===== config.mk =====
export PLATFORM = asap7
export DESIGN_NAME = sc_number_generator
export DESIGN_NICKNAME = d
export VERILOG_FILES = /design/src/rtl/sc_pkg.sv /design/src/rtl/sc_debruijn_lfsr.sv /design/src/rtl/sc_number_generator.sv
export SDC_FILE = /design/constraint.sdc
export NUM_CORES = 1
export LEC_CHECK = 0
export ABC_AREA = 0
export BUFFER_PORTS_ARGS = -buffer_cell BUFx2_ASAP7_75t_R
export CAP_MARGIN = 30
export CORE_UTILIZATION = 34
export CORNER = BC
export CTS_CLUSTER_DIAMETER = 20
export DETAILED_ROUTE_END_ITERATION = 8
export MAX_ROUTING_LAYER = M5
export PLACE_DENSITY = 0.63
export SYNTH_ARGS = -nofsm -noshare
export SYNTH_HDL_FRONTEND = slang
export SYNTH_HIERARCHICAL = 1
export SYNTH_MINIMUM_KEEP_SIZE = 0
export SYNTH_SLANG_ARGS = --single-unit
export TNS_END_PERCENT = 30

===== constraint.sdc =====
# times in ps, capacitances in fF
create_clock -name clk -period 480 [get_ports clk]
set_input_delay 96 -clock clk [delete_from_list [all_inputs] [get_ports clk]]
set_output_delay 96 -clock clk [all_outputs]
set_load 2 [all_outputs]

===== src/rtl/sc_pkg.sv =====
// Shared definitions for the stochastic-computing stages: default width,
// SNG state encoding and the maximal-length LFSR tap table.
package sc_pkg;

    localparam int SC_WIDTH_DEFAULT = 5;

    typedef enum logic {
        IDLE = 1'b0,
        RUN  = 1'b1
    } sng_state_t;

    // Tap mask for a left-shifting Fibonacci LFSR; bit i set means state[i] feeds
    // the XOR. The MSB is always a tap, which the de Bruijn zero-insertion relies on.
    function automatic logic [31:0] lfsr_taps(input int width);
        logic [31:0] taps;
        taps = '0;
        case (width)
            3:       taps = 32'b110;
            4:       taps = 32'b1100;
            5:       taps = 32'b10100;
            6:       taps = 32'b110000;
            7:       taps = 32'b1100000;
            8:       taps = 32'b10111000;
            9:       taps = 32'b100010000;
            10:      taps = 32'b1001000000;
            default: taps = '0;
        endcase
        return taps;
    endfunction

endpackage


===== src/rtl/sc_debruijn_lfsr.sv =====
// Fibonacci LFSR extended with the all-zero state, so it walks all 2^WIDTH
// states before repeating.
module sc_debruijn_lfsr
    import sc_pkg::*;
#(
    parameter int               WIDTH = SC_WIDTH_DEFAULT,
    parameter logic [WIDTH-1:0] SEED  = WIDTH'(1)
) (
    input  logic             clk,
    input  logic             rst_n,
    input  logic             en,
    output logic [WIDTH-1:0] state
);

    if (WIDTH < 3 || WIDTH > 10) begin : g_bad_width
        $error("sc_debruijn_lfsr: WIDTH must be within 3..10");
    end

    localparam logic [WIDTH-1:0] TAPS = WIDTH'(lfsr_taps(WIDTH));

    logic [WIDTH-1:0] state_q, state_d;
    logic             feedback;

    // The zero-detect flips the feedback exactly at 100..0 -> 000..0 and 000..0 -> 000..1,
    // splicing the all-zero state into the maximal-length cycle.
    always_comb begin
        feedback = (^(state_q & TAPS)) ^ (state_q[WIDTH-2:0] == '0);
        state_d  = en ? {state_q[WIDTH-2:0], feedback} : state_q;
    end

    // NOTE: sequential state uses non-blocking assignments only; blocking ones here
    // would race against every other flop reading state_q on the same edge.
    always_ff @(posedge clk or negedge rst_n) begin
        if (!rst_n) state_q <= SEED;
        else        state_q <= state_d;
    end

    assign state = state_q;

endmodule


===== src/rtl/sc_number_generator.sv =====
// Stochastic number generator: emits a unipolar bitstream where every window of
// 2^WIDTH valid bits carries exactly `active` ones; new values swap in only at window edges.
module sc_number_generator
    import sc_pkg::*;
#(
    parameter int               WIDTH = SC_WIDTH_DEFAULT,
    parameter logic [WIDTH-1:0] SEED  = WIDTH'(1)
) (
    input  logic             clk,
    input  logic             rst_n,
    input  logic             en,
    input  logic [WIDTH:0]   value_in,
    input  logic             value_valid,
    output logic             value_ready,
    output logic             bit_out,
    output logic             bit_valid,
    output logic             window_start
);

    if (WIDTH < 3 || WIDTH > 10) begin : g_bad_width
        $error("sc_number_generator: WIDTH must be within 3..10");
    end

    localparam logic [WIDTH:0] FULL = {1'b1, {WIDTH{1'b0}}};

    sng_state_t       state_q, state_d;
    logic [WIDTH-1:0] win_cnt_q, win_cnt_d;
    logic [WIDTH:0]   active_q, active_d;
    logic [WIDTH:0]   pending_q, pending_d;
    logic             pend_valid_q, pend_valid_d;
    logic             bit_out_q, bit_out_d;
    logic             bit_valid_q, bit_valid_d;
    logic             window_start_q, window_start_d;

    logic [WIDTH-1:0] lfsr_state;
    logic             lfsr_en;
    logic             advance;
    logic             boundary;
    logic             accept;
    logic [WIDTH:0]   value_clamped;

    assign advance  = (state_q == RUN) && en;
    assign boundary = advance && (win_cnt_q == '1);
    assign lfsr_en  = advance;

    sc_debruijn_lfsr #(
        .WIDTH (WIDTH),
        .SEED  (SEED)
    ) u_lfsr (
        .clk   (clk),
        .rst_n (rst_n),
        .en    (lfsr_en),
        .state (lfsr_state)
    );

    // NOTE: every always_comb output gets a default first, so no path can leave
    // a signal unassigned and infer a latch.
    always_comb begin
        state_d        = state_q;
        win_cnt_d      = win_cnt_q;
        active_d       = active_q;
        pending_d      = pending_q;
        pend_valid_d   = pend_valid_q;
        bit_out_d      = bit_out_q;
        bit_valid_d    = 1'b0;
        window_start_d = 1'b0;

        value_clamped = (value_in > FULL) ? FULL : value_in;
        value_ready   = (state_q == IDLE) || !pend_valid_q;
        accept        = value_valid && value_ready;

        case (state_q)
            IDLE: begin
                if (accept) begin
                    active_d  = value_clamped;
                    win_cnt_d = '0;
                    state_d   = RUN;
                end
            end
            RUN: begin
                if (advance) begin
                    bit_out_d      = ({1'b0, lfsr_state} < active_q);
                    bit_valid_d    = 1'b1;
                    window_start_d = (win_cnt_q == '0);
                    win_cnt_d      = win_cnt_q + WIDTH'(1);
                end
                // A value arriving on the boundary with nothing pending skips the buffer.
                if (boundary && pend_valid_q) begin
                    active_d     = pending_q;
                    pend_valid_d = 1'b0;
                end else if (boundary && accept) begin
                    active_d = value_clamped;
                end else if (accept) begin
                    pending_d    = value_clamped;
                    pend_valid_d = 1'b1;
                end
            end
            default: state_d = IDLE;
        endcase
    end

    always_ff @(posedge clk or negedge rst_n) begin
        if (!rst_n) begin
            state_q        <= IDLE;
            win_cnt_q      <= '0;
            active_q       <= '0;
            pending_q      <= '0;
            pend_valid_q   <= 1'b0;
            bit_out_q      <= 1'b0;
            bit_valid_q    <= 1'b0;
            window_start_q <= 1'b0;
        end else begin
            state_q        <= state_d;
            win_cnt_q      <= win_cnt_d;
            active_q       <= active_d;
            pending_q      <= pending_d;
            pend_valid_q   <= pend_valid_d;
            bit_out_q      <= bit_out_d;
            bit_valid_q    <= bit_valid_d;
            window_start_q <= window_start_d;
        end
    end

    assign bit_out      = bit_out_q;
    assign bit_valid    = bit_valid_q;
    assign window_start = window_start_q;

endmodule


; ---- Yosys cells after proc, flatten, opt, wreduce, memory -nomap -nowiden
; Index checks and enable logic that the tools add are counted.
[word_totals]
ff_bits = 27
output_inout_bits = 4
elab_cells = 54
[op_classes]
mux = 17
magnitude_cmp = 2
reduce_logical = 16
n_bitwise = 4
addsub = 1
eq_ne = 5
[op_table]
columns = cell, n
row1 = $mux W6, 4
row2 = $pmux W6 S2, 1
row3 = $mux W5, 2
row4 = $pmux W5 S2, 1
row5 = $mux W1, 9
row6 = $gt A6 B6 Y1 const B, 1
row7 = $lt A5 B6 Y1, 1
row8 = $reduce_and A2 Y1, 3
row9 = $add A5 B1 Y5 const B, 1
row10 = $eq A5 B5 Y1 const B, 1
row11 = $logic_and A1 B1 Y1, 5
row12 = $logic_not A5 Y1, 1
row13 = $reduce_xor A5 Y1, 1
row14 = $logic_not A4 Y1, 1
row15 = $ne A2 B2 Y1 const B, 2
row16 = $reduce_and A4 Y1, 1
row17 = $ne A3 B1 Y1 const B, 1
row18 = $not A1 Y1, 3
row19 = $reduce_and A3 Y1, 1
row20 = $ne A2 B1 Y1 const B, 1
row21 = $reduce_bool A2 Y1, 1
row22 = $logic_not A1 Y1, 1
row23 = $logic_or A1 B1 Y1, 1
row24 = $xor A1 B1 Y1, 1

; ---- Depth between registers and ports, before layout
; Gate-level depths: netlist (run 1).
[depth]
word_depth = 7
depth_mapped = 7

; ---- Modules after synthesis
; Netlist (run 1), hierarchy kept.
[by_module_without_submodules]
columns = module, area_each_um2, instances, cells_per_inst, seq_area_each_um2
row1 = sc_number_generator, 18.079, 1, 119, 8.340
row2 = sc_debruijn_lfsr, 3.674, 1, 26, 1.895

; ---- Worst setup path before layout (run 1)
; Ideal clock, no wire load.
[synth_path]
path_type = input to register
startpoint = in value_valid
endpoint = reg active_q[5]
required_ps = 465.3
stages = 5
arrival_time_ps = 191.3
slack_ps = 273.9
setup_time_ps = 14.7
path_buffers = 1
path_cell_list = INVx1 AO221x1 BUFx4f NAND2x1 OA31x2
[synth_via]
elab_chain_len = 4
[synth_lines]
columns = element, line
row1 = from (decl), sc_number_generator.sv:13  ; input logic value_valid,
row2 = $logic_and A1 B1 Y1 *, sc_number_generator.sv:70  ; accept = value_valid && value_ready;
row3 = $logic_and A1 B1 Y1, sc_number_generator.sv:91  ; end else if (boundary && accept) begin
row4 = $ne A3 B1 Y1 (no line), --
row5 = $reduce_and A2 Y1 (no line) *, --
row6 = to (signal assigned), sc_number_generator.sv:115  ; active_q <= active_d;
row7 = to (decl), sc_number_generator.sv:28  ; logic [WIDTH:0] active_q, active_d;
; Every way passes the cells marked *; elsewhere a longest branch is shown, timed or not.
; A chain may end at the register's enable or synchronous reset.

; ---- Worst setup path after layout (run 1)
[layout_path]
startpoint = reg state_q
endpoint = out value_ready
[layout_via]
elab_chain_len = 2
[layout_lines]
columns = element, line
row1 = from (decl), sc_number_generator.sv:26  ; sng_state_t state_q, state_d;
row2 = from (signal assigned), sc_number_generator.sv:113  ; state_q <= state_d;
row3 = $not A1 Y1, --
row4 = $logic_or A1 B1 Y1, sc_number_generator.sv:69  ; value_ready = (state_q == IDLE) || !pend_valid_q;
row5 = to (decl), sc_number_generator.sv:14  ; output logic value_ready,
; Every way passes these cells.

==> results.json, run 1 <==
{
  "wire_per_inst_um": 1.417,
  "seqPwrFrac": 0.523,
  "worst-setup-path-type": "reg -> out",
  "die_w_um": 9.998,
  "dp_cells": 236,
  "fin_crit_ps": 256.3,
  "grt_usage": 0.05710,
  "start_util": 0.3500,
  "cts_resized": 0,
  "dieHeight_um": 9.998,
  "vias_per_cell": 5.892,
  "synthTopCellsByCount": "DFFASRHQNx1 (27), INVx1 (19), NAND2x1 (14)",
  "synth_ff_type": "DFFASRHQNx1",
  "cts-hold-fix-buffers": 0,
  "gr-total-overflow": 0,
  "required_ps": 384,
  "maxCapViolations": 0,
  "port_buffers": 13,
  "min_path_type": "reg -> reg",
  "synth_xor_xnor_area_share": 0.02212,
  "avgSynthCellArea_um2": 0.1500,
  "h-tree-depth": 1,
  "synth.most_common_cell": "DFFASRHQNx1",
  "clk_latency_ps": 38,
  "drc_errors": 0,
  "cp_data_arrival_time_ps": 160,
  "final_net_count": 193,
  "power.density_mw_per_mm2": 12120,
  "yosys_warnings": 33,
  "synthAdderAreaFrac": 0,
  "critPathCaptureType": "output port",
  "finalCritPeriodShare": 0.5340,
  "stdcell_count": 240,
  "clock_skew_ps": 3.907,
  "route.m3.wl_um": 157,
  "utilization": 0.4065,
  "startpoint_type": "flip-flop",
  "cp_max_fo": 11,
  "ir_drop_mv": 1.906,
  "synth_seq_area_share": 0.4705,
  "core_area_um2": 62.15,
  "fin_tns_setup_ps": 0,
  "syn_area_um2": 21.75,
  "wl_m4_um": 24,
  "drive_gt1_frac": 0.2582,
  "p_sw_uw": 104.9,
  "drv_slew": 0,
  "ant_nets": 0,
  "max_slew_margin": 0.7202,
  "ys_seq_elements": 27,
  "synth_area_leader_cell": "DFFASRHQNx1",
  "fmax_mhz": 3901,
  "wl_m2_um": 145,
  "switching_share": 0.3424,
  "rsz0062_at_grt": "no",
  "clk_path_buf_depth": 2,
  "die_area_um2": 99.96,
  "ios": 14,
  "yosys.area.top_type_share": 0.4705,
  "ys_types": 34,
  "cts_root_buffer": "BUFx2",
  "power.total_uw": 306.3,
  "antenna_cells": 0,
  "final-setup-viol-count": 0,
  "totalWireLength_um": 340,
  "dr.pass1.iters": 4,
  "hold_viol": 0,
  "async_flop_share": 1.000,
  "tightest_slew_ps": 89.52,
  "cts.sinks": 27,
  "n_fill_cell": 333,
  "cts_setup_buffers": 0,
  "grt_pass1_wl_um": 572,
  "synthesis.instances": 145,
  "grt_pass1_vias": 1254,
  "synth-compound-area-share": 0.2158,
  "cts_buffers": 3,
  "syn2layout_area_growth_pct": 16.15,
  "drtIter0Drc": 30,
  "grt_max_degree": 28,
  "synthTopCellsByArea": "DFFASRHQNx1 (47%), OA31x2 (6.0%), NAND2x1 (5.6%)",
  "rows": 29,
  "cts_tree": "done",
  "clkPwrFrac": 0.119,
  "leakage_nw": 11.06,
  "intPower_uw": 201.4,
  "place_congestion": 0.5421,
  "path_clk_slew_ps": 33,
  "outcome": "completed",
  "vias": 1414,
  "synth-simple-area-share": 0.2205,
  "p_comb_frac": 0.358,
  "synth_comb_area_leader": "simple AND/OR/NAND/NOR gates",
  "dp_hpwl_um": 244.5
}
==> area by class of cell <==
class,count,area [um^2],share of cell area
clock buffer,4,0.2916,0.01154
inverter,21,0.9477,0.03751
multi-input combinational,90,9.973,0.3947
sequential,27,10.24,0.4051
tap,58,1.691,0.06694
tie,27,1.181,0.04674
timing repair buffer,13,0.9477,0.03751
==> flip-flops by register name (all words and copies together), names as in the netlist <==
register,count
bit_out,1
pending_q,6
win_cnt_q,5
u_lfsr/state,5
active_q,6
window_start,1
bit_valid,1
pend_valid_q,1
state_q,1
==> final timing paths <==
kind / start / endpoint / slack [ps] / depth (start not counted)
worst max-delay path: state_q / value_ready / 224 / 2
worst min-delay path: pending_q[5] / pending_q[5] / 41 / 1
worst max register to register: state_q / u_lfsr/state[0] / 254 / 6
worst min register to register: pending_q[5] / pending_q[5] / 41 / 1
max in group asynchronous: rst_n / u_lfsr/state[0] / 369 / 1
min in group asynchronous: rst_n / pending_q[5] / 67 / 1
==> metrics by stage <==
step,hold slack [ps],setup slack (ps),cell area [um^2]
floorplan,39.57,273.9,22.85
CTS,41.84,222.6,25.27
finish,41.47,223.7,25.27
global placement,40.72,235.5,24.98
global route,42.98,218.2,25.27
detailed placement,41.02,231.7,24.98
==> metal layers <==
| layer | share of wire | track usage |
|---|---|---|
| M7 | 0 | - |
| M6 | 0 | - |
| M5 | 0.038 | 0.02185 |
| M4 | 0.071 | 0.008628 |
| M3 | 0.46 | 0.07888 |
| M2 | 0.43 | 0.1059 |
==> cells by family (layout without fill, tap and decap cells) <==
group,after synthesis,in the layout
and+or+nand+nor,51,51
AOI/OAI and AO/OA,36,36
DFF,27,27
buffers and inverters,26,38
xor gates and xnor gates,3,3
other,2,27
==> power by group through the flow <==
stage | clock network [mW] | logic (mW) | registers [mW]
after global routing | 0.0394 | 0.115 | 0.163
final | 0.0364 | 0.110 | 0.160
after global placement | 0 | 0.108 | 0.164
after detailed placement | 0 | 0.110 | 0.163
after floorplan | 0 | 0.0995 | 0.158
after CTS | 0.0372 | 0.110 | 0.161
==> worst max-delay path, stage by stage, from the launching register on <==
cell         delay (ps)
DFFASRHQNx1          79
OR2x2                28
BUFx2                15
==> placed cells by master, fill, tap and decap left out <==
cell | Yosys | routed
OA31x2 | 6 | 6
AOI221x1 | 1 | 1
OR4x2 | 1 | 1
INVx2 | 2 | 2
OA22x2 | 1 | 1
AND2x2 | 1 | 1
DFFASRHQNx1 | 27 | 27
OA21x2 | 7 | 7
INVx1 | 19 | 19
NOR2x1 | 7 | 7
OR4x1 | 1 | 1
OR3x1 | 2 | 2
OR5x1 | 2 | 2
AND2x4 | 1 | 1
AOI21x1 | 2 | 2
AO32x1 | 1 | 1
AND3x2 | 3 | 3
OAI21x1 | 3 | 3
AND4x1 | 7 | 7
BUFx2 | 1 | 17
XNOR2x2 | 3 | 3
TIEHIx1 | 2 | 27
AO22x1 | 1 | 1
OA211x2 | 2 | 2
AOI211x1 | 1 | 1
NAND2x1 | 14 | 14
AND3x1 | 8 | 8
AND5x1 | 1 | 1
AO221x1 | 2 | 2
OR2x2 | 3 | 3
AO21x1 | 9 | 9
(Power assumes the default switching activity.)
==> run 2: changes to the inputs <==
--- a/config.mk
+++ b/config.mk
@@ -5,7 +5,7 @@
 export SDC_FILE = /design/constraint.sdc
 export NUM_CORES = 1
 export LEC_CHECK = 0
-export ABC_AREA = 0
+export ABC_AREA = 1
 export BUFFER_PORTS_ARGS = -buffer_cell BUFx2_ASAP7_75t_R
 export CAP_MARGIN = 30
 export CORE_UTILIZATION = 34
==> constraint.sdc (replaced) <==
# times in ps, capacitances in fF
create_clock -name clk -period 260 [get_ports clk]
set_input_delay 52 -clock clk [delete_from_list [all_inputs] [get_ports clk]]
set_output_delay 52 -clock clk [all_outputs]
set_load 2 [all_outputs]
==> results.json, run 2 <==
{
  "grt_pass1_wl_um": 597,
  "cts.sinks": 27,
  "synth_area_leader_cell": "DFFASRHQNx1",
  "synthTopCellsByCount": "INVx1 (31), DFFASRHQNx1 (27), NAND2x1 (25)",
  "post_dp_cell_area_um2": 26.86,
  "required_ps": 208,
  "synth_ff_type": "DFFASRHQNx1",
  "wire_per_inst_um": 1.189,
  "rows": 30,
  "gr-total-overflow": 0,
  "final-setup-viol-count": 0,
  "die_area_um2": 105.7,
  "port_buffers": 13,
  "synth-simple-area-share": 0.2800,
  "dr.pass1.iters": 2,
  "final_net_count": 226,
  "ant_nets": 0,
  "ios": 14,
  "reg2regPathDepth": 6,
  "avgSynthCellArea_um2": 0.1333,
  "outcome": "completed",
  "drive_gt1_frac": 0.1907,
  "grt_usage": 0.05396,
  "drc_errors": 0,
  "syn_area_um2": 23.33,
  "fmax_mhz": 4581,
  "drtIter0Drc": 42,
  "synth_seq_area_share": 0.4388,
  "dp_cells": 271,
  "grtUsagem4": 0.008608,
  "regArea_um2": 10.24,
  "synth_comb_area_leader": "simple AND/OR/NAND/NOR gates",
  "top_usage_layer": "M2",
  "max_slew_margin": 0.7205,
  "r2r-end": "pending_q[2]",
  "grt_pass1_vias": 1341,
  "worst-setup-path-type": "reg -> out",
  "cts_resized": 0,
  "min_path_type": "in -> async",
  "synthTopCellsByArea": "DFFASRHQNx1 (44%), NAND2x1 (9.4%), NOR2x1 (9.0%)",
  "totalWireLength_um": 327,
  "grtUsagem3": 0.07581,
  "synthAdderAreaFrac": 0,
  "utilization": 0.4083,
  "final_area_um2": 27.15,
  "async_flop_share": 1.000,
  "dp_hpwl_um": 259.1,
  "tightest_slew_ps": 89.45,
  "ir_drop_mv": 3.355,
  "cp_data_arrival_time_ps": 166,
  "r2r-start": "win_cnt_q[0]",
  "ys_seq_elements": 27,
  "hold_viol": 0,
  "place_congestion": 0.5473,
  "stdcell_count": 275,
  "ys_types": 29,
  "critPathCaptureType": "output port",
  "synth_xor_xnor_area_share": 0.007500,
  "cp_max_fo": 8,
  "synthesis.instances": 175,
  "cts-hold-fix-buffers": 0,
  "die_w_um": 10.28,
  "clock_skew_ps": 3.452,
  "synth-compound-area-share": 0.1906,
  "leakage_nw": 12.06,
  "synth.most_common_cell": "INVx1",
  "core_area_um2": 66.48,
  "dieHeight_um": 10.28,
  "startpoint_type": "flip-flop",
  "antenna_cells": 0,
  "yosys_warnings": 33,
  "r2r_slack_ps": 71,
  "use_m2": 0.1082,
  "final_cell_mix": "INVx1 (31), DFFASRHQNx1 (27), TIEHIx1 (27), NAND2x1 (25), NOR2x1 (24)",
  "start_util": 0.3509,
  "final_common_cell": "INVx1",
  "reg_top3": "active_q x6, pending_q x6",
  "holdWs_ps": 23.30,
  "cts_setup_buffers": 0,
  "syn2layout_area_growth_pct": 16.38,
  "cts_buffers": 3,
  "clk_path_buf_depth": 2,
  "path_clk_slew_ps": 32,
  "power.density_mw_per_mm2": 14020,
  "grt_max_degree": 28,
  "fin_tns_setup_ps": 0,
  "maxCapViolations": 0,
  "n_fill_cell": 360,
  "multi_input_area_um2": 11.15,
  "yosys.area.top_type_share": 0.4388,
  "h-tree-depth": 1,
  "fin_crit_ps": 218.3,
  "rsz0062_at_grt": "no",
  "vias": 1439,
  "drv_slew": 0,
  "clk_latency_ps": 37,
  "cts_tree": "done",
  "finalCritPeriodShare": 0.8396,
  "cts_root_buffer": "BUFx2",
  "vias_per_cell": 5.233
}
run 2: cell types whose count changed in the layout (fill, tap and decap cells not counted), moves of 4 or more:
cell and delta:
OA31x2 -6, NAND2x2 +4, NAND2x1 +11, AO21x2 +4, INVx1 +12, AND3x1 -6, NOR2x1 +17, OA21x2 -6
AND4x1 -7, OAI21x1 +14
run 2: logic make-up (layout without fill, tap and decap cells):
kind of cell | after synthesis | count (layout)
other | 2 | 27
buffers and inverters | 36 | 51
XOR/XNOR | 1 | 1
AND/OR/NAND/NOR | 68 | 68
flip-flops | 27 | 27
AO/OA/AOI/OAI | 41 | 41
run 2: final cells by class:
class | instances | share of cell area
Multi-Input combinational cell | 110 | 0.4108
Sequential cell | 27 | 0.3770
Tap cell | 60 | 0.06445
Inverter | 33 | 0.05532
Tie cell | 27 | 0.04350
Timing Repair Buffer | 14 | 0.03813
Clock buffer | 4 | 0.01074
run 2: worst max-delay path, cell delays in order, from the launching register on:
cell and delay, ps:
DFFASRHQNx1 72, INVx1 27, NAND2x1 13, BUFx2 16
run 2: metrics by stage:
stage                     power, mW  worst slack [ps]
final                        0.3805             41.70
after global routing         0.3992             32.38
after CTS                    0.3841             39.02
after detailed placement     0.3202             74.00
after global placement       0.3199             76.68
after floorplan              0.3006             79.73
run 2: power breakdown:
group	switching (mW)	internal [mW]	total [mW]
Clock	0.0443	0.0207	0.0651
Sequential	0.0306	0.156	0.186
Combinational	0.0713	0.0579	0.129
Total	0.146	0.234	0.381
run 2: worst max path at each step:
stage                            start            to  slack, ps  cells after the start
after global routing      pend_valid_q   value_ready         32                      3
after detailed placement       state_q  pending_q[5]         74                      7
after floorplan                state_q  pending_q[5]         80                      8
after CTS                 pend_valid_q   value_ready         39                      3
final                     pend_valid_q   value_ready         42                      3
after global placement         state_q  pending_q[2]         77                      7
run 2: per-layer routing:
| layer | wire [um] | part of all wire |
|---|---|---|
| M2 | 157 | 0.48 |
| M3 | 152 | 0.46 |
| M4 | 12 | 0.037 |
| M5 | 6 | 0.018 |
| M6 | 0 | 0 |
| M7 | 0 | 0 |
==> run 3: changes to the inputs <==
--- a/config.mk
+++ b/config.mk
@@ -5,7 +5,7 @@
 export SDC_FILE = /design/constraint.sdc
 export NUM_CORES = 1
 export LEC_CHECK = 0
-export ABC_AREA = 1
+export ABC_AREA = 0
 export BUFFER_PORTS_ARGS = -buffer_cell BUFx2_ASAP7_75t_R
 export CAP_MARGIN = 30
 export CORE_UTILIZATION = 34
@@ -13,7 +13,7 @@
 export CTS_CLUSTER_DIAMETER = 20
 export DETAILED_ROUTE_END_ITERATION = 8
 export MAX_ROUTING_LAYER = M5
-export PLACE_DENSITY = 0.63
+export PLACE_DENSITY = 0.65
 export SYNTH_ARGS = -nofsm -noshare
 export SYNTH_HDL_FRONTEND = slang
 export SYNTH_HIERARCHICAL = 1
==> constraint.sdc (replaced) <==
# times in ps, capacitances in fF
create_clock -name clk -period 199 [get_ports clk]
set_input_delay 39.8 -clock clk [delete_from_list [all_inputs] [get_ports clk]]
set_output_delay 39.8 -clock clk [all_outputs]
set_load 2 [all_outputs]
==> results.json, run 3 (synthesis results as in run 1) <==
{
  "outcome": "completed",
  "die_area_um2": 99.96,
  "rows": 29,
  "cts-hold-fix-buffers": 1,
  "finalCritPeriodShare": 0.9553,
  "critPathCaptureType": "flip-flop",
  "rsz0062_at_grt": "no",
  "n_fill_cell": 333,
  "cp_max_fo": 12,
  "critPathLaunch": "win_cnt_q[4]",
  "vias_per_cell": 5.706,
  "gr-total-overflow": 0,
  "fin_tns_setup_ps": 0,
  "final_net_count": 205,
  "totalWireLength_um": 358,
  "fmax_mhz": 5260,
  "cts_buffers": 3,
  "ant_nets": 0,
  "drive_gt1_frac": 0.3041,
  "h-tree-depth": 1,
  "dr.pass1.iters": 3,
  "power.density_mw_per_mm2": 29530,
  "dp_hpwl_um": 283.6,
  "grt_pass1_wl_um": 616,
  "stdcell_count": 252,
  "fin_crit_ps": 190.1,
  "intPower_uw": 509.5,
  "clkPwrFrac": 0.116,
  "vias": 1438,
  "switching_share": 0.3444,
  "drc_errors": 0,
  "endpoint": "active_q[4]",
  "p_comb_frac": 0.411,
  "hold_viol": 0,
  "r2r-end": "active_q[4]",
  "cpMaxStageDelayCell": "OR4x2",
  "wire_per_inst_um": 1.421,
  "startpoint_type": "flip-flop",
  "leakage_nw": 12.00,
  "final-setup-viol-count": 0,
  "path_clk_slew_ps": 36,
  "ios": 14,
  "clk_latency_ps": 39,
  "final_cell_mix": "DFFASRHQNx1 (27), TIEHIx1 (27), INVx1 (19), BUFx2 (17), NAND2x1 (14)",
  "syn2layout_area_growth_pct": 20.98,
  "required_ps": 225,
  "r2r-start": "win_cnt_q[4]",
  "drtIter0Drc": 20,
  "tightest_slew_ps": 54.91,
  "cp_data_arrival_time_ps": 216,
  "grt_max_degree": 19,
  "antenna_cells": 0,
  "grt_usage": 0.06202,
  "drv_slew": 0,
  "cp_cell_sequence": "OR5x1 -> OR4x2 -> NOR2x1 -> OA31x2",
  "start_util": 0.3500,
  "maxCapViolations": 0,
  "multi_input_area_um2": 9.973,
  "cpPeakStageDelay_ps": 50,
  "max_slew_margin": 0.8284,
  "regArea_um2": 10.24,
  "cts_tree": "done",
  "cts_setup_buffers": 0,
  "clk_path_buf_depth": 2,
  "port_buffers": 13,
  "core_area_um2": 62.15,
  "cts_root_buffer": "BUFx2",
  "min_path_type": "in -> async",
  "reg_top3": "active_q x6, pending_q x6",
  "clock_skew_ps": 4.499,
  "cts.sinks": 27,
  "die_w_um": 9.998,
  "reg2regPathDepth": 4,
  "dp_cells": 247,
  "place_congestion": 0.5483,
  "seqPwrFrac": 0.473,
  "grt_pass1_vias": 1371,
  "cts_resized": 0,
  "p_sw_uw": 267.6,
  "worst-setup-path-type": "reg -> reg",
  "dieHeight_um": 9.998,
  "r2r_slack_ps": 9,
  "ir_drop_mv": 5.082
}
-- run 3: cell count changes in the layout (fill, tap and decap cells not counted), moves of 4 or more --
cell	change
NAND2x2	-4
OA21x2	+6
BUFx3	+10
NOR2x1	-17
OAI21x1	-14
INVx1	-12
OA31x2	+6
NAND2x1	-11
AND3x1	+6
AO21x2	-4
AND4x1	+7
-- run 3: critical path: cells and delay by family, from the launching register on --
kind / cells / cell delay, ps
and+or+nand+nor: 3 / 105
DFF: 1 / 49
AOI/OAI and AO/OA: 1 / 21
-- run 3: worst min-delay path by stage --
stage            startpoint               to  cells after the start
4_1_cts               rst_n     win_cnt_q[0]                      2
5_1_grt               rst_n     win_cnt_q[0]                      2
3_5_place_dp   pending_q[5]     pending_q[5]                      1
3_3_place_gp   pending_q[5]     pending_q[5]                      1
2_1_floorplan         rst_n  u_lfsr/state[0]                      0
6_report              rst_n     win_cnt_q[0]                      2
-- run 3: final cells by class --
type | count | area share
flip-flops and latches | 27 | 0.3889
well taps | 58 | 0.06427
repair buffers | 25 | 0.07535
clock buffers | 3 | 0.008310
multi-input cells | 90 | 0.3789
tie cells | 27 | 0.04488
inverters | 21 | 0.03601
clock inverters | 1 | 0.003324
-- run 3: metrics by stage --
stage	setup WS (ps)	util	hold slack (ps)	total power, mW	instance area [um^2]
2_1_floorplan	7.930	-	14.01	0.6219	22.85
3_3_place_gp	16.91	0.4173	40.71	0.6911	25.94
3_5_place_dp	15.09	0.4173	41.03	0.6929	25.94
4_1_cts	9.122	0.4234	5.192	0.7809	26.32
5_1_grt	3.606	0.4234	3.471	0.8057	26.32
6_report	8.897	0.4234	5.407	0.7771	26.32
-- run 3: power groups by stage --
stage | Combinational, mW | Sequential (mW) | Clock (mW)
2_1_floorplan | 0.240 | 0.382 | 0
3_3_place_gp | 0.316 | 0.375 | 0
3_5_place_dp | 0.318 | 0.375 | 0
4_1_cts | 0.320 | 0.368 | 0.0924
5_1_grt | 0.334 | 0.373 | 0.0988
6_report | 0.319 | 0.368 | 0.0904
-- run 3: routing by layer --
metal,GRT usage,vias to the layer above,routed length (um)
M1,-,572,-
M2,0.1133,797,154
M3,0.08925,59,167
M4,0.01109,10,24
M5,0.01928,0,11
M6,-,0,0
M7,-,-,0
